==> src/rtl/cam_pkg.sv <==
// cam_pkg: CAM op encoding, default widths, command record and FSM states
// shared by the CAM command master and its command FIFO.
package cam_pkg;
    localparam int CAM_IDX_W  = 5;
    localparam int CAM_DATA_W = 32;

    typedef enum logic [1:0] {
        OP_READ    = 2'd0,
        OP_WRITE   = 2'd1,
        OP_SEARCH  = 2'd2,
        OP_ILLEGAL = 2'd3
    } cam_op_e;

    typedef struct packed {
        cam_op_e               op;
        logic [CAM_IDX_W-1:0]  index;
        logic [CAM_DATA_W-1:0] data;
    } cam_cmd_t;

    typedef enum logic [1:0] {ST_IDLE, ST_ISSUE, ST_WAIT, ST_RESP} cam_state_e;

    function automatic logic [15:0] sat_inc(input logic [15:0] v);
        return (v == 16'hFFFF) ? v : v + 16'd1;
    endfunction
endpackage

==> src/rtl/cam_cmd_fifo.sv <==
// cam_cmd_fifo: DEPTH-entry command FIFO; pointers carry one extra wrap bit
// so full/empty come from comparing the MSBs.
module cam_cmd_fifo
    import cam_pkg::*;
#(
    parameter int  DEPTH = 4,
    parameter type T     = cam_cmd_t
) (
    input  logic clk_i,
    input  logic rst_i,
    input  logic push,
    input  T     din,
    input  logic pop,
    output T     dout,
    output logic full,
    output logic empty
);
    localparam int AW = $clog2(DEPTH);

    T           mem [DEPTH];
    logic [AW:0] wr_ptr, rd_ptr;
    logic        do_push, do_pop;

    assign full    = (wr_ptr[AW] != rd_ptr[AW]) && (wr_ptr[AW-1:0] == rd_ptr[AW-1:0]);
    assign empty   = wr_ptr == rd_ptr;
    assign do_push = push && !full;
    assign do_pop  = pop && !empty;
    assign dout    = mem[rd_ptr[AW-1:0]];

    always_ff @(posedge clk_i) begin
        if (do_push) mem[wr_ptr[AW-1:0]] <= din;
    end

    always_ff @(posedge clk_i or negedge rst_i) begin
        if (!rst_i) begin
            wr_ptr <= '0;
            rd_ptr <= '0;
        end else begin
            if (do_push) wr_ptr <= wr_ptr + 1'b1;
            if (do_pop)  rd_ptr <= rd_ptr + 1'b1;
        end
    end
endmodule

==> src/rtl/cam_cmd_master.sv <==
// cam_cmd_master: queues read/write/search commands, issues one CAM access at a time
// and returns results in order. Optional CAM_MASTER_STATS_EN adds saturating response counters.
module cam_cmd_master
    import cam_pkg::*;
#(
    parameter int CMD_DEPTH = 4,
    parameter int RSP_LAT   = 1,
    parameter int IDX_W     = CAM_IDX_W,
    parameter int DATA_W    = CAM_DATA_W
) (
    input  logic              clk_i,
    input  logic              rst_i,
    input  logic              cmd_valid_i,
    output logic              cmd_ready_o,
    input  logic [1:0]        cmd_op_i,
    input  logic [IDX_W-1:0]  cmd_index_i,
    input  logic [DATA_W-1:0] cmd_data_i,
    output logic              rsp_valid_o,
    input  logic              rsp_ready_i,
    output logic [1:0]        rsp_op_o,
    output logic              rsp_hit_o,
    output logic              rsp_err_o,
    output logic [IDX_W-1:0]  rsp_index_o,
    output logic [DATA_W-1:0] rsp_data_o,
    output logic              read_enable_o,
    output logic [IDX_W-1:0]  read_index_o,
    output logic              write_enable_o,
    output logic [IDX_W-1:0]  write_index_o,
    output logic [DATA_W-1:0] write_data_o,
    output logic              search_enable_o,
    output logic [DATA_W-1:0] search_data_o,
    input  logic              read_valid_i,
    input  logic [DATA_W-1:0] read_value_i,
    input  logic              search_valid_i,
    input  logic [IDX_W-1:0]  search_index_i,
`ifdef CAM_MASTER_STATS_EN
    output logic [15:0]       stat_hits_o,
    output logic [15:0]       stat_miss_o,
    output logic [15:0]       stat_err_o,
`endif
    output logic              busy_o
);
    localparam int CW = (RSP_LAT > 1) ? $clog2(RSP_LAT) : 1;

    typedef struct packed {
        cam_op_e           op;
        logic [IDX_W-1:0]  index;
        logic [DATA_W-1:0] data;
    } cmd_t;

    cmd_t              cmd_in, head;
    logic              full, empty, push, pop;
    cam_state_e        state;
    cam_op_e           op_q;
    logic [IDX_W-1:0]  idx_q;
    logic [DATA_W-1:0] data_q;
    logic [CW-1:0]     cnt;

    assign cmd_in      = {cmd_op_i, cmd_index_i, cmd_data_i};
    assign cmd_ready_o = rst_i && !full;
    assign push        = cmd_valid_i && cmd_ready_o;
    assign pop         = !empty && (state == ST_IDLE || (state == ST_RESP && rsp_ready_i));
    assign busy_o      = !empty || state != ST_IDLE;

    assign read_index_o  = idx_q;
    assign write_index_o = idx_q;
    assign write_data_o  = data_q;
    assign search_data_o = data_q;

    cam_cmd_fifo #(.DEPTH(CMD_DEPTH), .T(cmd_t)) u_fifo (
        .clk_i (clk_i),
        .rst_i (rst_i),
        .push  (push),
        .din   (cmd_in),
        .pop   (pop),
        .dout  (head),
        .full  (full),
        .empty (empty)
    );

    always_ff @(posedge clk_i or negedge rst_i) begin
        if (!rst_i) begin
            state           <= ST_IDLE;
            op_q            <= OP_READ;
            idx_q           <= '0;
            data_q          <= '0;
            cnt             <= '0;
            read_enable_o   <= 1'b0;
            write_enable_o  <= 1'b0;
            search_enable_o <= 1'b0;
            rsp_valid_o     <= 1'b0;
            rsp_op_o        <= '0;
            rsp_hit_o       <= 1'b0;
            rsp_err_o       <= 1'b0;
            rsp_index_o     <= '0;
            rsp_data_o      <= '0;
        end else begin
            case (state)
                ST_IDLE: ;
                ST_ISSUE: begin
                    read_enable_o   <= 1'b0;
                    write_enable_o  <= 1'b0;
                    search_enable_o <= 1'b0;
                    if (op_q == OP_ILLEGAL) begin
                        state       <= ST_RESP;
                        rsp_valid_o <= 1'b1;
                        rsp_op_o    <= op_q;
                        rsp_hit_o   <= 1'b0;
                        rsp_err_o   <= 1'b1;
                        rsp_index_o <= idx_q;
                        rsp_data_o  <= data_q;
                    end else begin
                        state <= ST_WAIT;
                        cnt   <= CW'(RSP_LAT - 1);
                    end
                end
                ST_WAIT: begin
                    if (cnt == '0) begin
                        state       <= ST_RESP;
                        rsp_valid_o <= 1'b1;
                        rsp_op_o    <= op_q;
                        rsp_err_o   <= 1'b0;
                        rsp_hit_o   <= (op_q == OP_READ) ? read_valid_i :
                                       (op_q == OP_SEARCH) ? search_valid_i : 1'b1;
                        rsp_index_o <= (op_q == OP_SEARCH) ? search_index_i : idx_q;
                        rsp_data_o  <= (op_q == OP_READ) ? read_value_i : data_q;
                    end else begin
                        cnt <= cnt - 1'b1;
                    end
                end
                ST_RESP: begin
                    if (rsp_ready_i) begin
                        rsp_valid_o <= 1'b0;
                        state       <= ST_IDLE;
                    end
                end
            endcase
            // Popping the head launches the next access, from IDLE or straight out of RESP.
            if (pop) begin
                state           <= ST_ISSUE;
                op_q            <= head.op;
                idx_q           <= head.index;
                data_q          <= head.data;
                read_enable_o   <= head.op == OP_READ;
                write_enable_o  <= head.op == OP_WRITE;
                search_enable_o <= head.op == OP_SEARCH;
            end
        end
    end

`ifdef CAM_MASTER_STATS_EN
    logic rsp_fire;
    assign rsp_fire = rsp_valid_o && rsp_ready_i;

    always_ff @(posedge clk_i or negedge rst_i) begin
        if (!rst_i) begin
            stat_hits_o <= '0;
            stat_miss_o <= '0;
            stat_err_o  <= '0;
        end else if (rsp_fire) begin
            if (rsp_err_o) stat_err_o <= sat_inc(stat_err_o);
            else if (rsp_op_o == OP_SEARCH && rsp_hit_o) stat_hits_o <= sat_inc(stat_hits_o);
            else if (rsp_op_o == OP_SEARCH) stat_miss_o <= sat_inc(stat_miss_o);
        end
    end
`endif
endmodule

==> config.mk <==
export PLATFORM = asap7
export DESIGN_NAME = cam_cmd_master
export DESIGN_NICKNAME = d
export VERILOG_FILES = /design/src/rtl/cam_pkg.sv /design/src/rtl/cam_cmd_fifo.sv /design/src/rtl/cam_cmd_master.sv
export SDC_FILE = /design/constraint.sdc
export NUM_CORES = 1
export LEC_CHECK = 0
export ABC_AREA = 1
export BUFFER_PORTS_ARGS = -buffer_cell BUFx4_ASAP7_75t_R
export CAP_MARGIN = 30
export CORE_AREA = 1.5 1.5 32.1 17.1
export CORNER = BC
export CTS_CLUSTER_DIAMETER = 40
export DETAILED_ROUTE_END_ITERATION = 8
export DIE_AREA = 0 0 33.6 18.6
export PLACE_DENSITY = 0.75
export SLEW_MARGIN = 20
export SYNTH_ARGS = -nofsm -noshare
export SYNTH_HDL_FRONTEND = slang
export SYNTH_SLANG_ARGS = --single-unit
export TNS_END_PERCENT = 1
==> constraint.sdc <==
# times in ps, capacitances in fF
create_clock -name clk_i -period 350 [get_ports clk_i]
set_clock_uncertainty 15 [all_clocks]
set_input_delay 17.5 -clock clk_i [delete_from_list [all_inputs] [get_ports clk_i]]
set_output_delay 17.5 -clock clk_i [all_outputs]
set_load 3 [all_outputs]
# Yosys cells after proc, flatten, opt, wreduce, memory -nomap -nowiden
# Memory sizes are Yosys's and may differ from the RTL's.
# Index checks and enable logic that the tools add are counted.
[classes]
bitwise_logic = 0
n_lt_le_gt_ge = 0
addsub = 3
div_mod_pow = 0
n_mul = 0
mux = 36
n_shift = 0
reduce_logical = 23
n_eq_ne = 16
[op_table]
columns = ["op", "count"]
rows = [
  ["32-bit two-way mux", 3],
  ["32-bit one-hot mux with 2 select lines", 1],
  ["1-bit two-way mux", 17],
  ["5-bit two-way mux", 3],
  ["2-bit equality test, second input constant", 5],
  ["2-bit two-way mux", 5],
  ["5-bit one-hot mux with 2 select lines", 1],
  ["2-bit != test, second input constant", 4],
  ["1-bit logical AND", 7],
  ["3-bit by 1-bit adder with 3-bit output, second input constant", 2],
  ["2-bit logical NOT", 3],
  ["3-bit by 2-bit != test with 1-bit output, second input constant", 2],
  ["1-bit one-hot mux with 2 select lines", 3],
  ["2-bit one-hot mux with 3 select lines", 1],
  ["3-bit AND reduction", 2],
  ["2-bit nonzero test", 3],
  ["2-bit by 1-bit equality test with 1-bit output, second input constant", 2],
  ["2-bit one-hot mux with 2 select lines", 1],
  ["4-bit AND reduction", 1],
  ["4-bit nonzero test", 1],
  ["3-bit equality test", 1],
  ["1-bit one-hot mux with 3 select lines", 1],
  ["3-bit nonzero test", 1],
  ["2-bit equality test", 1],
  ["other kinds (5)", 7],
]
[word_totals]
latch_bits = 0
mem_bits_ro = 0
memories = 1
ramBits = 156
out_inout_bits = 121
in_bits = 82
wordCells = 95
register_bits = 93
[memory_table]
columns = ["name", "words", "word_bits", "rd", "rd_clocked_by_memory_dff", "wr", "line_no", "source"]
rows = [
  ["u_fifo.mem", 4, 39, 1, 0, 1, "cam_cmd_fifo.sv:20", "T mem [DEPTH];"],
]

# Logic depth before layout (Yosys ltp)
# Gate-level depths: netlist of run 1.
[depth]
ltp_word = 8
depth_mapped = 9
mapped_depth_nobuf = 6

# Hierarchy
# From an unflattened synthesis of run 1, not the netlist that was laid out.
[hier_totals]
hier_cells = 1756
hier_area_um2 = 224.882
[by_module_without_submodules]
columns = ["mod", "instances", "seq_area_each_um2", "cells_per_inst", "area_each_um2"]
rows = [
  ["cam_cmd_fifo", 1, 47.764, 1116, 142.811],
  ["cam_cmd_master", 1, 32.601, 640, 82.071],
]

# Least setup slack after synthesis of run 1
# Ideal clock, no wire load.
[synth_path]
path_kind = "flip-flop to flip-flop"
start = "register op_q[1]"
end = "register rsp_data_o[0]"
stages_incl_launch_ff = 8
synth_period_minus_slack_ps = 221.7
path_buffers = 2
required_time_ps = 320.3
t_arrival_ps = 191.9
path_slack_ps = 128.3
setup_time_ps = 14.7
path_cell_list = "DFFASRHQNx1 > INVx1 > AND4x1 > NOR2x1 > INVx1 > BUFx2 > BUFx2 > AO21x1"
[synth_via]
elab_chain_cells = 4
elab_cells_between_ends = 7
cone_classes = "eq/ne (2); mux (3); reduce/logical (2)"
[synth_rtl]
columns = ["item", "line_no", "source"]
rows = [
  ["from (decl)", "cam_cmd_master.sv:54", "cam_op_e op_q;"],
  ["from (signal assigned)", "cam_cmd_master.sv:141", "op_q <= head.op;"],
  ["2-bit logical NOT", "cam_cmd_master.sv:126", "rsp_data_o <= (op_q == OP_READ) ? read_value_i : data_q;"],
  ["32-bit two-way mux", "cam_cmd_master.sv:126", ""],
  ["32-bit two-way mux", "cam_cmd_master.sv:118", "if (cnt == '0) begin"],
  ["32-bit one-hot mux with 2 select lines", "cam_cmd_master.sv:98", "case (state)"],
  ["to (signal assigned)", "cam_cmd_master.sv:111", "rsp_data_o <= data_q;"],
  ["to (signal assigned)", "cam_cmd_master.sv:126", ""],
  ["to (decl)", "cam_cmd_master.sv:24", "output logic [DATA_W-1:0] rsp_data_o,"],
]
# Several ways; a longest one is shown, not always the timed one. The select of a mux whose other input is x is not followed.
# A chain may end at the register's enable or synchronous reset.

# Final worst setup path of run 1
[layout_path]
start = "register u_fifo.rd_ptr[1]"
end = "memory u_fifo.mem[3][19] (netlist bit)"
[layout_via]
elab_chain_cells = 8
[layout_rtl]
columns = ["item", "line_no", "source"]
rows = [
  ["from (decl)", "cam_cmd_fifo.sv:21", "logic [AW:0] wr_ptr, rd_ptr;"],
  ["from (signal assigned)", "cam_cmd_fifo.sv:40", "if (do_pop) rd_ptr <= rd_ptr + 1'b1;"],
  ["2-bit equality test (*)", "cam_cmd_fifo.sv:24", "assign full = (wr_ptr[AW] != rd_ptr[AW]) && (wr_ptr[AW-1:0] == rd_ptr[AW-1:0]);"],
  ["1-bit logical AND (*)", "cam_cmd_fifo.sv:24", ""],
  ["1-bit logical NOT (*)", "cam_cmd_fifo.sv:26, cam_cmd_master.sv:60", ""],
  ["1-bit logical AND", "cam_cmd_master.sv:60", "assign cmd_ready_o = rst_i && !full;"],
  ["1-bit logical AND", "cam_cmd_master.sv:61", "assign push = cmd_valid_i && cmd_ready_o;"],
  ["1-bit logical AND (*)", "cam_cmd_fifo.sv:26", "assign do_push = push && !full;"],
  ["1-bit two-way mux (*)", "cam_cmd_fifo.sv:31", "if (do_push) mem[wr_ptr[AW-1:0]] <= din;"],
  ["1-bit two-way mux (implied by the code) (*)", "cam_cmd_fifo.sv:31", ""],
  ["to (decl)", "cam_cmd_fifo.sv:20", ""],
]
# Mark *: on every way between the ends. The rest lies on a longest branch, timed or not.

==> flow_metrics.env, run 1 <==
export IMPL_status="finished clean"
export IMPL_dp_worst_setup_slack_ps=79.46
export IMPL_worst_setup_path_start_kind="flip-flop"
export IMPL_arrival_ps=386
export IMPL_drive_gt1_share_pct=27.76
export IMPL_cts_setup_buffers=0
export IMPL_cts_tree="built"
export IMPL_clock_latency_ps=64
export IMPL_grt_busiest_layer="M2"
export IMPL_grtUsagem4_pct=1.460
export IMPL_core_area_um2=470.4
export IMPL_slew_limit_headroom_pct=16.18
export IMPL_gr_total_overflow=0
export IMPL_fin_ws_ps=9.023
export IMPL_cts_path_max_buffers=3
export IMPL_instances_no_fill=2207
export IMPL_max_freq_mhz=2933
export IMPL_rsz0062_at_grt="no"
export IMPL_clk_pin_slew_worst_paths_ps=22
export IMPL_start_util_pct=44.30
export IMPL_layout_common_cells="AO21x1 (269), INVx1 (253), BUFx2 (251)"
export IMPL_ff2ff_setup_slack_ps=9
export IMPL_wire_per_inst_um=2.223
export IMPL_hold_violations=0
export IMPL_cp_top_family="buffers and inverters"
export IMPL_internal_power_mw=3.896
export IMPL_yosys_area_top_type="DFFHQNx1"
export IMPL_cts_inserted_buffers=13
export IMPL_clock_sinks=248
export IMPL_finalSetupViolations=0
export IMPL_drtIter0Drc=234
export IMPL_max_cap_violations=0
export IMPL_yosysSeqAreaShare_pct=38.56
export IMPL_post_route_period_util_pct=97.42
export IMPL_worst_setup_path_end_kind="flip-flop"
export IMPL_period_minus_slack_ps=341.0
export IMPL_fin_nets=2140
export IMPL_grt_pass1_vias=14480
export IMPL_timing_critical_path_mode_cell="NAND2x1"
export IMPL_swShare_pct=44.28
export IMPL_switching_power_mw=3.096
export IMPL_power_share_clock_pct=10.1
export IMPL_maxSlewViolCount=0
export IMPL_dieArea_um2=625.0
export IMPL_syn_inst=1659
export IMPL_tightest_slew_ps=268.2
export IMPL_die_w_um=33.60
export IMPL_cts_root_buf="BUFx8"
export IMPL_drt_total_wl_mm=4.907
export IMPL_p_leak_nw=139.5
export IMPL_final_common_cell="AO21x1"
export IMPL_ant_nets=0
export IMPL_portBuffers=202
export IMPL_power_density_nw_per_um2=28040
export IMPL_vias=15390
export IMPL_comb_power_share_pct=59.5
export IMPL_crit_buf_inv=3
export IMPL_fin_tns_setup_ps=0
export IMPL_synth_top_area_share_pct=21.83
export IMPL_synth_area_um2=208.4
export IMPL_viasPerCell=6.975
export IMPL_r2r_start="u_fifo.rd_ptr[1]$_DFFE_PN0P_"
export IMPL_path_max_fanout=83
export IMPL_seqPwrFrac_pct=30.4
export IMPL_drc=0
export IMPL_use_m2_pct=22.55
export IMPL_vdd_drop_max_mv=11.28
export IMPL_crit_end="u_fifo.mem[3][19]$_DFFE_PP_"
export IMPL_syn_area_per_cell_um2=0.1256
export IMPL_rr_worst_depth=9
export IMPL_worstSetupPathType="flip-flop to flip-flop"
export IMPL_syn2layout_area_growth_pct=19.68
export IMPL_cts_htree_levels=1
export IMPL_grt_usage_pct=9.300
export IMPL_synthTopCellsByArea="DFFHQNx1 (22%), DFFASRHQNx1 (17%), NAND3x1 (12%), AO21x1 (11%), NAND2x1 (10%)"
export IMPL_grt_max_degree=92
export IMPL_placedCellCount=1937
export IMPL_io_pins=203
export IMPL_synth_seq_cells=248
export IMPL_rows=57
export IMPL_grt_pass1_wl_mm=7.606
export IMPL_yosys_warnings=1
export IMPL_gp_congestion=0.5540
export IMPL_max_stage_delay_ps=51
export IMPL_synth_cell_types=28
export IMPL_first_pass_iters=4
export IMPL_rr_endpoint="u_fifo.mem[3][19]$_DFFE_PP_"
export IMPL_required_ps=395
export IMPL_crit_start="u_fifo.rd_ptr[1]$_DFFE_PN0P_"
export IMPL_n_antenna_cell=0
export IMPL_min_path_type="input port to flip-flop"
export IMPL_path_cells="BUFx3, XNOR2x2, NAND2x1, OAI21x1, NOR2x2, BUFx24, NAND3x1, BUFx2, NAND2x1"
export IMPL_post_dp_hpwl_mm=3.211
export IMPL_die_h_um=18.60
export IMPL_cp_slowest_cell="DFFASRHQNx1"
export IMPL_grt_util_m3_pct=19.42
export IMPL_path_depth=9
how the worst min path moves through the flow:
stage                     startpoint                            end  slack, ps  cells past startpoint
floorplan                      rst_i            op_q[0]$_DFFE_PN0P_        -14                      0
global placement               rst_i  search_data_o[15]$_DFFE_PN0P_          6                      1
detailed placement             rst_i  search_data_o[15]$_DFFE_PN0P_          6                      1
CTS                 read_value_i[25]     rsp_data_o[25]$_DFFE_PN0P_       0.03                      6
global route        read_value_i[28]     rsp_data_o[28]$_DFFE_PN0P_        0.3                      6
finish                cmd_index_i[1]    u_fifo.mem[0][33]$_DFFE_PP_        0.7                      6
logic make-up after synthesis:
family	Yosys count	share of synthesized area, %
xor+xnor	10	0.7836
simple gates	502	26.59
other cells	1	0.02099
compound gates	441	21.09
flops	248	38.56
buf+inv	457	12.95
power groups by stage:
| stage | logic [mW] | clock network [mW] | registers [mW] |
|---|---|---|---|
| after floorplan | 3.43 | 0 | 2.11 |
| after global placement | 4.02 | 0 | 2.15 |
| after detailed placement | 4.07 | 0 | 2.16 |
| after CTS | 4.16 | 0.710 | 2.13 |
| after global routing | 4.34 | 0.737 | 2.15 |
| final | 4.16 | 0.704 | 2.13 |
registers in the layout, summed over array words and instances (netlist names), 2 cells and up:
| register | cells |
|---|---|
| u_fifo.mem | 156 |
| rsp_data_o | 32 |
| search_data_o | 32 |
| read_index_o | 5 |
| rsp_index_o | 5 |
| u_fifo.rd_ptr | 3 |
| u_fifo.wr_ptr | 3 |
| op_q | 2 |
| rsp_op_o | 2 |
| state | 2 |
timing repair:
action,CTS,global route
gates resized for setup,0,0
hold buffers,249,0
endpoints found under the hold margin,291,0
metrics by stage:
stage	hold slack [ps]	cell area, um2	utilization [%]	total power [mW]
finish	0.6672	249.4	53.02	6.993
global route	0.2528	249.4	53.02	7.230
CTS	0.03455	249.4	53.02	7.003
detailed placement	6.432	226.8	48.22	6.237
global placement	6.473	226.5	48.15	6.172
floorplan	-14.40	212.4	-	5.544
routing by layer:
metal | vias to the layer above | routed length, um
M1 | 5871 | -
M2 | 8379 | 1849
M3 | 957 | 2403
M4 | 186 | 452
M5 | 0 | 201
M6 | 0 | 0
M7 | - | 0
layout make-up:
class,count,area [um2]
Timing Repair Buffer,492,43.81
Tap cell,143,4.170
Inverter,258,11.36
Clock buffer,16,4.053
Sequential cell,248,80.37
Clock inverter,5,0.3937
Fill cell,2269,221.0
Tie cell,92,4.024
Multi-Input combinational cell,953,101.2
cells in the mapped netlist:
cell type and n:
AND2x2 40, AND3x1 37, AND4x1 1, AO21x1 269, AO22x1 1, AOI211x1 4, AOI21x1 2, BUFx2 164
BUFx3 19, BUFx4 1, BUFx4f 6, BUFx5 1, BUFx6f 8, DFFASRHQNx1 92, DFFHQNx1 156, INVx1 258
NAND2x1 245, NAND2x2 1, NAND3x1 156, NOR2x1 21, NOR2x2 1, OA21x2 1, OAI21x1 160, OAI22x1 4
TIEHIx1 1, XNOR2x2 4, XOR2x1 2, XOR2x2 4
worst reg2reg max path: cells and delay by family, from the launching register on:
kind,cells,stage delay (ps)
XOR/XNOR,1,28
AND/OR/NAND/NOR,4,153
buffers and inverters,3,78
flip-flops,1,51
AO/OA/AOI/OAI,1,13
No activity file was read; power rests on OpenSTA's default activity.
==> inputs of run 2 (changes only) <==
- CORE_AREA: 1.5 1.5 32.1 17.1 -> 1.5 1.5 33.3 17.7
- CTS_CLUSTER_DIAMETER: 40 -> 20
- DIE_AREA: 0 0 33.6 18.6 -> 0 0 34.8 19.2
- PLACE_DENSITY: 0.75 -> 0.74
- SKIP_LAST_GASP: unset -> 1
- SYNTH_HIERARCHICAL: unset -> 1
- SYNTH_MINIMUM_KEEP_SIZE: unset -> 0
==> flow_metrics.env, run 2 <==
export IMPL_dp_worst_setup_slack_ps=57.95
export IMPL_yosysMostFrequentCell="INVx1"
export IMPL_max_freq_mhz=3058
export IMPL_timing_hold_ws_ps=0.2813
export IMPL_yosysSeqAreaShare_pct=35.74
export IMPL_wl_m4_um=427
export IMPL_synthSimpleGateAreaFrac_pct=26.56
export IMPL_synth_comb_area_leader="simple AND/OR/NAND/NOR gates"
export IMPL_max_cap_violations=0
export IMPL_cts_resized=0
export IMPL_switching_power_mw=3.422
export IMPL_fin_ws_ps=23.00
export IMPL_swShare_pct=47.75
export IMPL_grt_pass1_wl_mm=8.113
export IMPL_power_share_clock_pct=11.4
export IMPL_cp_top_family="buffers and inverters"
export IMPL_drt_total_wl_mm=5.122
export IMPL_netlist_top_cells_count="INVx1 (327), OAI21x1 (280), NAND2x1 (241)"
export IMPL_crit_buf_inv=4
export IMPL_max_stage_delay_ps=52
export IMPL_rsz0062_at_grt="no"
export IMPL_final_common_cell="INVx1"
export IMPL_hp_start="cmd_data_i[3]"
export IMPL_core_area_um2=505.8
export IMPL_synth_compound_area_share_pct=22.34
export IMPL_status="finished clean"
export IMPL_power_density_nw_per_um2=26510
export IMPL_yosys_area_top_type="DFFHQNx1"
export IMPL_post_route_period_util_pct=93.43
export IMPL_cts_htree_levels=1
export IMPL_path_cells="XOR2x2, INVx2, NOR2x1, INVx1, AND3x1, OAI21x1, BUFx24, OAI21x1, NAND2x1, BUFx2"
export IMPL_maxSlewViolCount=0
export IMPL_period_minus_slack_ps=327.0
export IMPL_gp_congestion=0.5582
export IMPL_wl_m3_mm=2.552
export IMPL_cts_root_buf="BUFx8"
export IMPL_grt_pass1_vias=15630
export IMPL_portBuffers=202
export IMPL_grt_usage_pct=9.162
export IMPL_holdPathEnd="u_fifo/mem[0][3]$_DFFE_PP_"
export IMPL_fin_nets=2294
export IMPL_worstSetupPathType="flip-flop to flip-flop"
export IMPL_arrival_ps=371
export IMPL_drtIter0Drc=182
export IMPL_cts_inserted_buffers=14
export IMPL_synth_seq_cells=248
export IMPL_slew_limit_headroom_pct=31.74
export IMPL_wl_m2_mm=1.939
export IMPL_ant_nets=0
export IMPL_synth_cell_types=30
export IMPL_vias=16340
export IMPL_required_ps=394
export IMPL_dieArea_um2=668.2
export IMPL_hold_depth=6
export IMPL_cts_path_max_buffers=3
export IMPL_worst_setup_path_end_kind="flip-flop"
export IMPL_worst_setup_path_start_kind="flip-flop"
export IMPL_rr_endpoint="u_fifo/mem[1][32]$_DFFE_PP_"
export IMPL_clock_sinks=248
export IMPL_yosys_warnings=33
export IMPL_clk_pin_slew_worst_paths_ps=20
export IMPL_cts_tree="built"
export IMPL_largest_reg_flops=156
export IMPL_io_pins=203
export IMPL_post_dp_hpwl_mm=3.478
export IMPL_synthTopCellsByArea="DFFHQNx1 (20%), DFFASRHQNx1 (16%), OAI21x1 (15%), NAND3x1 (11%), NAND2x1 (9.4%)"
export IMPL_wire_per_inst_um=2.163
export IMPL_path_max_fanout=84
export IMPL_gr_total_overflow=0
export IMPL_start_util_pct=44.46
export IMPL_placedCellCount=2036
export IMPL_timing_critical_path_mode_cell="OAI21x1"
export IMPL_cp_slowest_cell="DFFASRHQNx1"
export IMPL_n_antenna_cell=0
export IMPL_rows=59
export IMPL_die_h_um=19.20
export IMPL_async_flop_share_pct=37.10
export IMPL_grt_max_degree=93
export IMPL_tightest_slew_ps=218.4
export IMPL_drc=0
export IMPL_vdd_drop_max_mv=12.22
export IMPL_ff2ff_setup_slack_ps=23
export IMPL_comb_power_share_pct=60.1
export IMPL_syn_inst=1756
export IMPL_yosys_area_share_xor_xnor_pct=0.6548
export IMPL_fin_util_pct=53.45
export IMPL_rr_worst_depth=10
export IMPL_r2r_start="u_fifo/rd_ptr[2]$_DFFE_PN0P_"
export IMPL_instances_no_fill=2368
export IMPL_ys_flop_type="DFFHQNx1"
export IMPL_postCtsHoldBufs=305
export IMPL_cts_setup_buffers=0
export IMPL_seqPwrFrac_pct=28.4
export IMPL_syn2layout_area_growth_pct=20.22
export IMPL_drive_gt1_share_pct=28.15
export IMPL_synth_top_area_share_pct=20.23
export IMPL_syn_area_per_cell_um2=0.1281
export IMPL_clock_latency_ps=65
export IMPL_min_path_type="input port to flip-flop"
export IMPL_synthAdderAreaFrac_pct=0
export IMPL_hold_violations=0
export IMPL_internal_power_mw=3.745
export IMPL_layout_common_cells="INVx1 (323), BUFx2 (309), OAI21x1 (280)"
export IMPL_p_leak_nw=148.9
export IMPL_fin_tns_setup_ps=0
export IMPL_finalSetupViolations=0
export IMPL_die_w_um=34.80
export IMPL_viasPerCell=6.899
export IMPL_first_pass_iters=6
export IMPL_synth_area_um2=224.9
[run 2: tightest hold or removal path, delay by kind of cell]
family,cells,cell delay [ps]
buffers and inverters,4,59
and+or+nand+nor,2,19
[run 2: cell type report]
| class | instances | area [um2] |
|---|---|---|
| clock buffer | 19 | 4.913 |
| clock inverter | 5 | 0.8019 |
| fill | 2508 | 235.5 |
| inverter | 334 | 14.80 |
| multi-input combinational | 967 | 111.7 |
| sequential | 248 | 80.37 |
| tap | 148 | 4.316 |
| tie | 92 | 4.024 |
| timing repair buffer | 555 | 49.40 |
[run 2: worst max-delay path by stage]
stage | startpoint | depth (start not counted) | slack, ps | endpoint
6_report | u_fifo/rd_ptr[2]$_DFFE_PN0P_ | 10 | 23 | u_fifo/mem[1][32]$_DFFE_PP_
5_1_grt | u_fifo/rd_ptr[0]$_DFFE_PN0P_ | 10 | 30 | u_fifo/mem[1][0]$_DFFE_PP_
2_1_floorplan | u_fifo/wr_ptr[1]$_DFFE_PN0P_ | 13 | 98 | u_fifo/mem[3][28]$_DFFE_PP_
3_5_place_dp | u_fifo/rd_ptr[0]$_DFFE_PN0P_ | 8 | 58 | u_fifo/mem[3][30]$_DFFE_PP_
3_3_place_gp | u_fifo/rd_ptr[0]$_DFFE_PN0P_ | 8 | 61 | u_fifo/mem[3][30]$_DFFE_PP_
4_1_cts | u_fifo/rd_ptr[0]$_DFFE_PN0P_ | 10 | 44 | u_fifo/mem[0][2]$_DFFE_PP_
[run 2: cells by family after synthesis]
| family | after synthesis |
|---|---|
| buf+inv | 539 |
| xor+xnor | 9 |
| flops | 248 |
| other cells | 2 |
| compound gates | 446 |
| simple gates | 512 |
[run 2: power groups by stage]
stage               clock, mW  combinational, mW  sequential (mW)
finish                  0.820               4.31             2.04
global route            0.852               4.51             2.06
CTS                     0.824               4.32             2.04
detailed placement          0               4.18             2.08
global placement            0               4.09             2.07
floorplan                   0               3.65             2.04
[run 2: routing by layer]
layer  up-vias  share of wire [%]  GRT usage, %
M1        6231                  -             -
M2        9012                 38         21.31
M3         915                 50         19.59
M4         180                8.3         1.700
M5           0                4.0         1.672
M6           0                  0             0
M7           -                  0             0
[run 2: per-stage QoR]
step | power (mW) | instance area (um2)
finish | 7.167 | 270.4
global route | 7.421 | 270.4
CTS | 7.183 | 270.1
detailed placement | 6.261 | 242.2
global placement | 6.164 | 240.9
floorplan | 5.690 | 228.8
==> inputs of run 3 (changes only) <==
- BUFFER_PORTS_ARGS: -buffer_cell BUFx4_ASAP7_75t_R -> unset
- DONT_BUFFER_PORTS: unset -> 1
- GPL_ROUTABILITY_DRIVEN: unset -> 1
- PLACE_DENSITY: 0.74 -> 0.59
==> flow_metrics.env, run 3 (same netlist as run 2, synthesis figures left out) <==
export IMPL_fin_nets=2336
export IMPL_fin_ws_ps=20.77
export IMPL_grtUsagem4_pct=1.965
export IMPL_rsz0062_at_grt="no"
export IMPL_multi_input_area_um2=111.7
export IMPL_ff2ff_setup_slack_ps=21
export IMPL_wl_m2_mm=2.156
export IMPL_drc=0
export IMPL_vias=16410
export IMPL_worst_setup_path_start_kind="flip-flop"
export IMPL_clock_sinks=248
export IMPL_die_w_um=34.80
export IMPL_portBuffers=0
export IMPL_finalSetupViolations=0
export IMPL_status="finished, violations left"
export IMPL_arrival_ps=374
export IMPL_final_fill_count=2715
export IMPL_timing_critical_path_mode_cell="BUFx2"
export IMPL_gp_congestion=0.5402
export IMPL_wl_m3_mm=2.574
export IMPL_path_cells="BUFx6f, XOR2x2, NOR2x1, AOI21x1, BUFx24, NAND3x1, BUFx2, NAND2x1, BUFx2"
export IMPL_worstSetupPathType="flip-flop to flip-flop"
export IMPL_cts_root_buf="BUFx8"
export IMPL_placedCellCount=1845
export IMPL_drtIter0Drc=259
export IMPL_required_ps=395
export IMPL_wire_per_inst_um=2.210
export IMPL_slew_limit_headroom_pct=10.62
export IMPL_core_area_um2=505.8
export IMPL_rr_worst_depth=9
export IMPL_rows=59
export IMPL_largest_reg_flops=156
export IMPL_cts_htree_levels=1
export IMPL_rr_endpoint="u_fifo/mem[1][20]$_DFFE_PP_"
export IMPL_maxSlewViolCount=0
export IMPL_crit_start="u_fifo/rd_ptr[0]$_DFFE_PN0P_"
export IMPL_power_density_nw_per_um2=27020
export IMPL_path_max_fanout=83
export IMPL_clk_pin_slew_worst_paths_ps=16
export IMPL_cts_setup_buffers=0
export IMPL_tightest_slew_ps=286.0
export IMPL_die_h_um=19.20
export IMPL_min_path_type="input port to async pin"
export IMPL_violations="negative hold slack"
export IMPL_r2r_start="u_fifo/rd_ptr[0]$_DFFE_PN0P_"
export IMPL_fin_util_pct=52.92
export IMPL_viasPerCell=6.812
export IMPL_final_cell_area_um2=267.7
export IMPL_use_m2_pct=22.40
export IMPL_worst_setup_path_end_kind="flip-flop"
export IMPL_postCtsHoldBufs=375
export IMPL_grt_busiest_layer="M2"
export IMPL_layout_common_cells="BUFx2 (541), INVx1 (323), OAI21x1 (280)"
export IMPL_dieArea_um2=668.2
export IMPL_placedInstanceArea_um2=222.4
export IMPL_cp_slowest_cell="DFFASRHQNx1"
export IMPL_clock_latency_ps=64
export IMPL_max_cap_violations=0
export IMPL_grt_pass1_wl_mm=8.009
export IMPL_max_stage_delay_ps=50
export IMPL_start_util_pct=44.46
export IMPL_grt_usage_pct=9.201
export IMPL_cts_inserted_buffers=14
export IMPL_crit_end="u_fifo/mem[1][20]$_DFFE_PP_"
export IMPL_post_route_period_util_pct=94.06
export IMPL_grt_max_degree=93
export IMPL_syn2layout_area_growth_pct=19.02
export IMPL_hold_violations=7
export IMPL_p_leak_nw=149.0
export IMPL_cts_path_max_buffers=3
export IMPL_max_freq_mhz=3037
export IMPL_final_common_cell="BUFx2"
export IMPL_dp_worst_setup_slack_ps=60.58
export IMPL_io_pins=203
export IMPL_wl_m4_um=412
export IMPL_first_pass_iters=4
export IMPL_gr_total_overflow=0
export IMPL_vdd_drop_max_mv=8.901
export IMPL_timing_hold_ws_ps=-2.978
export IMPL_fin_tns_setup_ps=0
export IMPL_post_dp_hpwl_mm=3.374
export IMPL_final_seq_area_um2=80.37
export IMPL_power_mw=7.233
export IMPL_cts_tree="built"
export IMPL_drive_gt1_share_pct=29.46
export IMPL_period_minus_slack_ps=329.2
export IMPL_n_antenna_cell=0
export IMPL_drt_total_wl_mm=5.325
export IMPL_instances_no_fill=2409
export IMPL_grt_util_m3_pct=18.87
export IMPL_grt_pass1_vias=14870
export IMPL_ant_nets=0
## run 3: cell count changes in the layout (fill, tap and decap cells not counted), sizes merged
cell / before / now
BUF: 574 / 618
INV: 338 / 336
CKINVDC: 1 / 0
## run 3: area by class of cell
type                    count  area share, %
well taps                 148          1.612
clock inverters             2        0.04902
flip-flops and latches    248          30.03
clock buffers              21          2.043
repair buffers            597          17.49
inverters                 334          5.529
multi-input cells         967          41.75
tie cells                  92          1.503
## run 3: layer usage
metal | up-vias | part of all wire [%]
M7 | - | 0
M6 | 0 | 0
M5 | 0 | 3.4
M4 | 198 | 7.7
M3 | 832 | 48
M2 | 9066 | 40
M1 | 6313 | -
## run 3: worst min path at each step
stage                          start                     endpoint  slack, ps
floorplan                      rst_i          op_q[0]$_DFFE_PN0P_        -14
global placement               rst_i  read_index_o[0]$_DFFE_PN0P_         -3
detailed placement             rst_i  read_index_o[2]$_DFFE_PN0P_         -2
CTS                 read_value_i[25]   rsp_data_o[25]$_DFFE_PN0P_        -49
global route        read_value_i[29]   rsp_data_o[29]$_DFFE_PN0P_       -0.8
finish                         rst_i   rsp_index_o[3]$_DFFE_PN0P_         -3
## run 3: power by group
group | internal, mW | switching, mW
clock network | 0.438 | 0.389
registers | 1.82 | 0.218
logic | 1.52 | 2.85
total | 3.78 | 3.45
## run 3: critical path, delay by kind of cell (launching register included)
kind                   cells  cell delay (ps)
AND/OR/NAND/NOR            3               45
AO/OA/AOI/OAI              1               18
buffers and inverters      4              104
flip-flops                 1               50
XOR/XNOR                   1               40
